--- config.mk ---
export PLATFORM = ihp-sg13g2
export DESIGN_NAME = window_sequencer
export DESIGN_NICKNAME = d
export VERILOG_FILES = /design/src/rtl/filter_pkg.sv /design/src/rtl/line_buffer.sv /design/src/rtl/window_sequencer.sv
export SDC_FILE = /design/constraint.sdc
export NUM_CORES = 1
export LEC_CHECK = 0
export ABC_AREA = 1
export CAP_MARGIN = 30
export CORE_AREA = 20 20 364 504
export CTS_BUF_LIST = sg13g2_buf_8
export CTS_CLUSTER_DIAMETER = 50
export DETAILED_ROUTE_END_ITERATION = 10
export DIE_AREA = 0 0 384 524
export DONT_BUFFER_PORTS = 1
export GPL_TIMING_DRIVEN = 1
export PLACE_DENSITY_LB_ADDON = 0.3
export SLEW_MARGIN = 10
export SYNTH_ARGS = -nofsm -noshare
export SYNTH_HDL_FRONTEND = slang
export SYNTH_HIERARCHICAL = 1
export SYNTH_SLANG_ARGS = --single-unit
--- constraint.sdc ---
create_clock -name clk -period 1.83 [get_ports clk]
set_input_delay 0.366 -clock clk [delete_from_list [all_inputs] [get_ports clk]]
set_output_delay 0.366 -clock clk [all_outputs]
set_load 0.05 [all_outputs]
--- src/rtl/filter_pkg.sv ---
// Types and constants shared by the window sequencer and the systolic filter,
// so both agree on the w1..w9 tap order.
package filter_pkg;

  typedef enum logic {
    IDLE = 1'b0,
    EMIT = 1'b1
  } state_e;

  localparam int TAP_COUNT  = 9;
  localparam int DATA_W_DEF = 8;

  // Row-major window index of each filter weight: w1 top-left .. w9 bottom-right.
  localparam int TAP_W1 = 0;
  localparam int TAP_W2 = 1;
  localparam int TAP_W3 = 2;
  localparam int TAP_W4 = 3;
  localparam int TAP_W5 = 4;
  localparam int TAP_W6 = 5;
  localparam int TAP_W7 = 6;
  localparam int TAP_W8 = 7;
  localparam int TAP_W9 = 8;

  function automatic int tap_index(input int row, input int col);
    return row * 3 + col;
  endfunction

endpackage

--- src/rtl/line_buffer.sv ---
// One image row of pixels: synchronous write, asynchronous read at the same address.
module line_buffer #(
  parameter int DEPTH  = 64,
  parameter int DATA_W = 8,
  parameter int ADDR_W = $clog2(DEPTH)
) (
  input  logic              clk,
  input  logic              we,
  input  logic [ADDR_W-1:0] addr,
  input  logic [DATA_W-1:0] wdata,
  output logic [DATA_W-1:0] rdata
);

  logic [DATA_W-1:0] mem [DEPTH];

  always_ff @(posedge clk) begin
    if (we) mem[addr] <= wdata;
  end

  assign rdata = mem[addr];

endmodule

--- src/rtl/window_sequencer.sv ---
// Buffers the raster pixel stream and replays each interior 3x3 window
// serially, row-major, one tap per clock for the systolic filter.
module window_sequencer
  import filter_pkg::*;
#(
  parameter int IMG_WIDTH  = 64,
  parameter int IMG_HEIGHT = 64,
  parameter int DATA_W     = DATA_W_DEF
) (
  input  logic              clk,
  input  logic              rst,
  input  logic              sof,
  input  logic [DATA_W-1:0] rx_data,
  input  logic              rx_valid,
  output logic              rx_ready,
  output logic [DATA_W-1:0] win_data,
  output logic              win_valid,
  output logic              frame_done,
  output logic              overrun
);

  localparam int COL_W = $clog2(IMG_WIDTH);
  localparam int ROW_W = $clog2(IMG_HEIGHT);

  state_e            state_q, state_d;
  logic [COL_W-1:0]  col_q;
  logic [ROW_W-1:0]  row_q;
  logic [3:0]        tap_q;
  logic              sof_pend_q;
  logic              win_valid_q, frame_done_q, overrun_q;
  logic [DATA_W-1:0] win_data_q;
  logic [DATA_W-1:0] win_q [TAP_COUNT];
  logic [DATA_W-1:0] lb0_rd, lb1_rd;
  logic              accept, burst_end, col_last, row_last, interior;

  assign accept    = (state_q == IDLE) && rx_valid && !sof;
  assign burst_end = (state_q == EMIT) && (tap_q == 4'(TAP_COUNT));
  assign col_last  = (col_q == COL_W'(IMG_WIDTH - 1));
  assign row_last  = (row_q == ROW_W'(IMG_HEIGHT - 1));
  assign interior  = (row_q >= ROW_W'(2)) && (col_q >= COL_W'(2));

  // lb0 holds the previous row, lb1 the row before; lb1 takes lb0's old value.
  line_buffer #(.DEPTH(IMG_WIDTH), .DATA_W(DATA_W)) u_lb0 (
    .clk(clk), .we(accept), .addr(col_q), .wdata(rx_data), .rdata(lb0_rd)
  );
  line_buffer #(.DEPTH(IMG_WIDTH), .DATA_W(DATA_W)) u_lb1 (
    .clk(clk), .we(accept), .addr(col_q), .wdata(lb0_rd), .rdata(lb1_rd)
  );

  always_ff @(posedge clk) begin
    if (rst) state_q <= IDLE;
    else     state_q <= state_d;
  end

  always_comb begin
    state_d = state_q;
    case (state_q)
      IDLE:    if (accept && interior) state_d = EMIT;
      EMIT:    if (burst_end) state_d = IDLE;
      default: state_d = IDLE;
    endcase
  end

  always_comb begin
    rx_ready = (state_q == IDLE);
  end

  assign win_data   = win_data_q;
  assign win_valid  = win_valid_q;
  assign frame_done = frame_done_q;
  assign overrun    = overrun_q;

  // Window contents need no reset: a window is only emitted after three fresh columns.
  always_ff @(posedge clk) begin
    if (accept) begin
      for (int r = 0; r < 3; r++) begin
        win_q[tap_index(r, 0)] <= win_q[tap_index(r, 1)];
        win_q[tap_index(r, 1)] <= win_q[tap_index(r, 2)];
      end
      win_q[TAP_W3] <= lb1_rd;
      win_q[TAP_W6] <= lb0_rd;
      win_q[TAP_W9] <= rx_data;
    end
  end

  always_ff @(posedge clk) begin
    if (rst) begin
      col_q        <= '0;
      row_q        <= '0;
      tap_q        <= '0;
      sof_pend_q   <= 1'b0;
      win_valid_q  <= 1'b0;
      win_data_q   <= '0;
      frame_done_q <= 1'b0;
      overrun_q    <= 1'b0;
    end else begin
      frame_done_q <= 1'b0;
      if (rx_valid && (state_q == EMIT)) overrun_q <= 1'b1;
      if (state_q == IDLE) begin
        if (sof) begin
          row_q      <= '0;
          col_q      <= '0;
          sof_pend_q <= 1'b0;
        end else if (rx_valid) begin
          if (col_last) begin
            col_q <= '0;
            if (row_last) begin
              row_q        <= '0;
              frame_done_q <= 1'b1;
            end else begin
              row_q <= row_q + ROW_W'(1);
            end
          end else begin
            col_q <= col_q + COL_W'(1);
          end
        end
      end else begin
        if (sof) sof_pend_q <= 1'b1;
        if (tap_q < 4'(TAP_COUNT)) begin
          win_data_q  <= win_q[tap_q];
          win_valid_q <= 1'b1;
          tap_q       <= tap_q + 4'd1;
        end else begin
          // A start-of-frame seen during the burst takes effect once it finishes.
          win_valid_q <= 1'b0;
          tap_q       <= '0;
          if (sof_pend_q || sof) begin
            row_q      <= '0;
            col_q      <= '0;
            sof_pend_q <= 1'b0;
          end
        end
      end
    end
  end

endmodule

==> results of run 1 <==
worst max path at each step:
stage                                  to                   from
6_report            win_q[5][1]$_DFFE_PP_  col_q[1]$_SDFFE_PP0P_
5_1_grt        u_lb1/mem[22][4]$_DFFE_PP_  col_q[0]$_SDFFE_PP0P_
4_1_cts        u_lb0/mem[23][4]$_DFFE_PP_     state_q$_SDFF_PP0_
3_5_place_dp   u_lb1/mem[15][2]$_DFFE_PP_  col_q[0]$_SDFFE_PP0P_
3_3_place_gp        win_q[2][7]$_DFFE_PP_  col_q[1]$_SDFFE_PP0P_
2_1_floorplan  u_lb1/mem[15][5]$_DFFE_PP_                    sof
area by class of cell:
class,instances,area (um^2)
Fill cell,7025,41400
Clock inverter,32,209
Timing Repair Buffer,1119,15100
Clock buffer,214,5050
Sequential cell,1125,55100
Multi-Input combinational cell,4709,39300
Inverter,94,648
Tie cell,1125,8160
what timing repair did:
item                                    CTS  global route
hold buffers                             11             1
endpoints found under the hold margin    20             1
pin swaps                                93           105
resized for setup                       348           218
endpoints found under the setup margin  628           673
setup buffers                            31            35
cells by family after synthesis:
logic type             after synthesis  synth area share
AOI/OAI and AO/OA                 1150            0.0998
buffers and inverters              707             0.110
DFF                               1125             0.525
muxes                               38           0.00657
other                                3          0.000208
and+or+nand+nor                   3521             0.258
synth_stat cells, drive strengths merged:
cell type,number
dfrbpq,1125
nand3,421
mux2,38
nand2,2412
nor4,2
nand4,1
nor3,44
nor2b,6
a221oi,1
inv,94
a21oi,297
and2,5
nand2b,1
o21ai,834
buf,613
a22oi,17
nor2,629
tiehi,3
a21o,1
registers in the layout, indices dropped and copies added (netlist names):
signal / cells
col_q: 6
frame_done: 1
overrun: 1
row_q: 6
sof_pend_q: 1
state_q: 1
tap_q: 4
u_lb0/mem: 512
u_lb1/mem: 512
win_data: 8
win_q: 72
win_valid: 1
layer usage:
layer / up-vias / part of all wire / track usage
Metal2: 23600 / 0.52 / 0.407
Metal3: 2954 / 0.35 / 0.184
Metal5: - / 0.0013 / 0
Metal4: 58 / 0.12 / 0.0186
Metal1: 24600 / - / -
power by group:
part / internal, mW / switching, mW / total, mW
Clock: 8.69 / 6.57 / 15.3
Combinational: 2.33 / 2.54 / 4.87
Sequential: 34.3 / 0.342 / 34.6
placed cells by master (no fill, tap or decap), types with 2 or more instances in the layout:
master,n
a21oi_1,263
a21oi_2,34
a22oi_1,17
and2_1,5
buf_1,548
buf_16,73
buf_2,191
buf_4,122
buf_8,387
dfrbpq_1,1122
dfrbpq_2,3
dlygate4sd3_1,12
inv_1,84
inv_2,24
inv_4,14
inv_8,4
mux2_1,38
nand2_1,2168
nand2_2,244
nand3_1,421
nor2_1,505
nor2_2,124
nor2b_2,6
nor3_1,24
nor3_2,20
nor4_1,2
o21ai_1,834
tiehi,1125
worst reg2reg max path, stage by stage, from the launching register on:
cell and delay (ps):
dfrbpq_2 210, buf_8 90, nand2_2 50, nor2b_2 40, buf_8 90, buf_16 80
buf_16 80, buf_16 80, buf_16 70, nand2_2 50, nand2_2 60, nor2_2 70
nand2_2 70, nand2_2 40, nand2_2 90, nor2_2 70, nand2_2 110, buf_1 100
buf_1 80, buf_1 80, buf_1 70, buf_1 60, mux2_1 110
metrics by stage:
stage / worst slack, ps / instance area, um^2
2_1_floorplan: 113 / 113000
3_3_place_gp: -358 / 114000
3_5_place_dp: -574 / 114000
4_1_cts: -71.2 / 122000
5_1_grt: -274 / 124000
6_report: -156 / 124000
==> key figures, run 1 <==
Run status
  • Status: complete, but fails checks
  • Failing checks: max-fanout violations, negative setup slack

Worst setup path
  • R2R Path Start: col_q[1]$_SDFFE_PP0P_
  • R2r setup slk: -160 ps
  • Startpoint types: flop
  • Critical path's top delay family: buffers and inverters
  • Crit. End Element: flop
  • Crit path kind: flop to flop
  • CP Cell Sequence: buf_8 -> nand2_2 -> nor2b_2 -> buf_8 -> buf_16 -> buf_16 -> buf_16 -> buf_16 -> nand2_2 -> nand2_2 -> nor2_2 -> nand2_2 -> nand2_2 -> nand2_2 -> nor2_2 -> nand2_2 -> buf_1 -> buf_1 -> buf_1 -> buf_1 -> buf_1 -> mux2_1
  • FF-to-FF End: win_q[5][1]$_DFFE_PP_
  • Worst r2r path cells: 22
  • CP max-delay cell: dfrbpq_2
  • Worst path arrival time: 2330 ps
  • Critical path's largest stage delay: 210 ps
  • Crit path max fanout: 8
  • Buf/Inv on CP: 11
  • Stages on worst setup path: 22
  • CP most frequent cell: nand2_2
  • Crit path required time: 2180 ps

Finish
  • Share of layout cells above drive strength 1: 0.148
  • Fin cells: 8418
  • Layout Nets: 8384
  • Final core utilization: 0.749
  • N_diodes: 0
  • P&R area growth vs syn: 17.8%

STA
  • Final setup vio count: 373
  • Achievable Freq: 504 MHz
  • Max Slew Vio Count: 0
  • Rel. slew slack: 0.810
  • Setup TNS: -13310 ps
  • Slew of the pin with the lowest slew margin: 477 ps
  • Max-fanout violation count: 1
  • Period utilisation layout: 1.09
  • Minimum clock period: 1990 ps
  • RSZ-0062 raised after global routing: yes
  • Final WS setup: -156 ps
  • Clk_skew: 29.1 ps
  • Final Hold Fails: 0
  • Hold WS: 165 ps

Floorplan
  • IO Count: 24
  • Die height: 524 um
  • Die Width: 384 um
  • Die ar.: 201000 um^2
  • Tapcells: 0
  • Rows: 127
  • Core footprint: 165000 um^2
  • Initial core utilization: 0.636

Hold path
  • HP Class: primary input to flop
  • Hold path endpoint: row_q[3]$_SDFFE_PP0P_
  • Hold_sp: sof
  • Hold path depth: 5

Clock tree
  • Worst-path clk slew: 30 ps
  • CTS tree: built
  • CTS root buffer: buf_8
  • CTS H-tree lvls: 5
  • Worst-Skew Late Latency: 470 ps
  • Maximum clock path buffer count: 4
  • Clk sinks: 1125
  • Cts bufs inserted: 198

Logic synthesis
  • Synth area leader: dfrbpq_1
  • Ys Warns: 12
  • Synth Instances: 6544
  • Syn_area_per_cell: 16.0 um^2
  • Seq cells post-synth: 1125
  • Synth Cell Area: 105000 um^2
  • Post-synthesis sequential area ratio: 0.525
  • Ranking of synthesized cells by area: dfrbpq_1 53%, nand2_1 16%, o21ai_1 7.2%, buf_8 4.8%, nor2_1 4.0%
  • Post-synthesis cell type count: 29
  • Yosys top cell area share: 0.525

Global route
  • Initial antenna violation count: 0
  • First-pass GRT wire length: 345 mm
  • Largest net degree at the start of global routing: 17
  • Vias in the first global route: 47000
  • GRT Util Overall: 0.146
  • Grt ovf: 0

Place
  • Hpwl dp: 177 mm
  • Placer Congestion: 0.507
  • Placed Cells: 8098
  • Number of port buffers: 0

Detailed routing
  • Routed WL: 236 mm
  • Metal3 wire length: 82.8 mm
  • Drt wl/cell: 28.0 um
  • DRC errors left: 0
  • Wire length on Metal4: 29.4 mm
  • Vias: 51200
  • ANT nets after route: 0
  • DRT Metal2 WL: 123 mm
  • Initial drt markers: 4163
  • Routed vias/inst: 6.08
  • Pre-Repair DR Iteration Count: 5

Flow run
  • Max-Cap Viols: 0

Power and ir drop
  • Leakage power total: 3470 nW
  • Max VDD drop: 17400 uV
  • Design Power: 54.7 mW
  • Power density of the placed cells: 443 nW/um^2
Power figures use the tool's default switching activity.
==> inputs of run 2 (changes only) <==
- CORE_AREA: 20 20 364 504 -> 20 20 365 505
- DIE_AREA: 0 0 384 524 -> 0 0 385 525
- SETUP_SLACK_MARGIN: unset -> 0.02
- SYNTH_HIERARCHICAL: 1 -> unset
==> run 2 against run 1 <==
Effect of this change:
- the flow still finishes with violations (max-fanout violations, negative setup slack)
- final area up 2.3%
- largest cell class unchanged
- register-to-register slack worse by 30 ps
- sequential share of layout area down 0.76 points
- utilization up 1.5 points
- critical endpoint is now u_lb1.mem[11][0]$_DFFE_PP_
- critical path depth down 4
- hold slack worse by 77 ps
==> key figures, run 2 <==
Finish
  • Most common cell after layout, fill and taps aside: nand2_1
  • Final instance area: 126000 um^2
  • Share of layout cells above drive strength 1: 0.126
  • N_diodes: 0
  • P&R area growth vs syn: 19.5%
  • Top flop regs: u_lb0.mem: 512 flops, u_lb1.mem: 512 flops, win_q: 72 flops
  • Fin cells: 8895
  • Most frequent cells in the layout: 2706 x nand2_1, 1131 x tiehi, 1129 x dfrbpq_1
  • Layout Nets: 8864

Global route
  • Largest net degree at the start of global routing: 17
  • Grt ovf: 0
  • GRT Util Overall: 0.152
  • First-pass GRT wire length: 361 mm
  • Initial antenna violation count: 1
  • Vias in the first global route: 49400

Place
  • Number of port buffers: 0
  • Placed instance area: 117000 um^2
  • Hpwl dp: 183 mm
  • Placed Cells: 8611
  • Placement Setup Slack: -474 ps
  • Placer Congestion: 0.498

Detailed routing
  • Routed WL: 246 mm
  • DRC errors left: 0
  • Vias: 53100
  • Pre-Repair DR Iteration Count: 5
  • Drt wl/cell: 27.6 um
  • Routed vias/inst: 5.97
  • Initial drt markers: 4509
  • ANT nets after route: 0

Clock tree
  • Cts bufs inserted: 197
  • CTS tree: built
  • Worst-Skew Late Latency: 470 ps
  • CTS root buffer: buf_8
  • Clk sinks: 1131
  • Worst-path clk slew: 30 ps
  • CTS H-tree lvls: 5
  • Maximum clock path buffer count: 4

Logic synthesis
  • Synth Cell Area: 106000 um^2
  • Ys Warns: 8
  • Synth area leader: dfrbpq_1
  • Ranking of synthesized cells by area: dfrbpq_1 52%, nand2_1 20%, nand3_1 6.0%, o21ai_1 5.1%, buf_4 3.4%
  • Top-count cell post-synth: nand2_1
  • Yosys top cell area share: 0.524
  • Post-synthesis sequential area ratio: 0.524
  • Synth top cells by count: 2959 x nand2_1, 1131 x dfrbpq_1, 704 x nand3_1, 594 x o21ai_1, 250 x inv_1
  • Synth Instances: 7034
  • Syn_area_per_cell: 15.0 um^2
  • Primary FF master, synth: dfrbpq_1
  • Post-synthesis cell type count: 26
  • Seq cells post-synth: 1131

STA
  • Final setup vio count: 503
  • Final Hold Fails: 0
  • Rel. slew slack: 0.812
  • Minimum clock period: 2020 ps
  • Achievable Freq: 496 MHz
  • RSZ-0062 raised after global routing: yes
  • Clk_skew: 14.9 ps
  • Period utilisation layout: 1.10
  • Max Slew Vio Count: 0
  • Final WS setup: -185 ps
  • Slew of the pin with the lowest slew margin: 471 ps
  • Max-fanout violation count: 1

Worst setup path
  • Startpoint types: flop
  • Crit. End Element: flop
  • Worst path arrival time: 2360 ps
  • Crit path required time: 2170 ps
  • Crit path kind: flop to flop
  • Crit path max fanout: 8

Floorplan
  • Die height: 525 um
  • Rows: 127
  • IO Count: 24
  • Die Width: 385 um
  • Die ar.: 202000 um^2
  • Tapcells: 0
  • Core footprint: 165000 um^2
  • Initial core utilization: 0.639

Run status
  • Status: complete, but fails checks
  • Failing checks: max-fanout violations, negative setup slack

Power and ir drop
  • Design Power: 56.0 mW
  • Power density of the placed cells: 443 nW/um^2
  • Leakage power total: 3290 nW
  • Max VDD drop: 16600 uV

Flow run
  • Max-Cap Viols: 0

Hold path
  • HP Class: primary input to flop
[run 2: final cells by class]
type | instances | area [um^2]
flip-flops and latches | 1131 | 55400
multi-input cells | 5003 | 41500
fillers | 6942 | 39100
repair buffers | 1070 | 14200
tie cells | 1131 | 8210
clock buffers | 211 | 4980
inverters | 318 | 1910
clock inverters | 31 | 198
[run 2: logic make-up (layout without fill, tap and decap cells)]
group,after synthesis,after routing,share of synthesized area
and+or+nand+nor,4144,4144,0.305
AOI/OAI and AO/OA,816,816,0.0710
muxes,42,42,0.00721
other,1,1131,0.0000686
DFF,1131,1131,0.524
xor gates and xnor gates,1,1,0.000137
buffers and inverters,899,1630,0.0929
[run 2: path summary, 6_finish.rpt]
kind	startpoint	to	slack [ps]	cells past startpoint
setup / recovery	flop	u_lb1.mem[11][0]$_DFFE_PP_	-190	18
hold / removal	rx_data[3]	u_lb0.mem[40][3]$_DFFE_PP_	90	2
setup reg to reg	flop	u_lb1.mem[11][0]$_DFFE_PP_	-190	18
hold reg to reg	u_lb0.mem[50][3]$_DFFE_PP_	u_lb0.mem[50][3]$_DFFE_PP_	290	2
[run 2: critical path: stages (launching register included)]
cell,delay (ps)
dfrbpq_2,230
buf_16,100
inv_16,40
buf_8,70
buf_2,120
nand2_1,50
nand3_1,90
nand3_1,70
nand2_2,80
nand2_1,70
nand3_1,210
nand3_1,100
buf_4,120
nand2_2,100
buf_16,120
buf_2,90
buf_8,90
nand2_1,50
nand2_1,60
[run 2: what timing repair did]
| action | in CTS | in global routing |
|---|---|---|
| hold endpoints to repair | 18 | 0 |
| pin swaps | 61 | 78 |
| hold buffers | 4 | 0 |
| setup endpoints to repair | 528 | 610 |
| setup buffers | 15 | 23 |
| gates resized for setup | 223 | 357 |
[run 2: power breakdown]
group	total (mW)	internal, mW	switching, mW
logic	5.86	2.72	3.15
registers	35.0	34.6	0.389
clock network	15.2	8.56	6.63
[run 2: routing by layer]
metal	global-route usage	up-vias	wire length [um]
Metal5	0	-	221
Metal4	0.0207	36	26700
Metal3	0.215	3133	96300
Metal2	0.393	24200	122000
Metal1	-	25800	-
[run 2: through the flow]
stage / util / hold slack [ps] / setup TNS (ps)
3_3_place_gp: 0.706 / 275 / -87370
3_5_place_dp: 0.706 / 279 / -117290
2_1_floorplan: - / 264 / 0
6_report: 0.764 / 87.5 / -30980
5_1_grt: 0.764 / 21.8 / -95850
4_1_cts: 0.747 / 24.9 / -27210
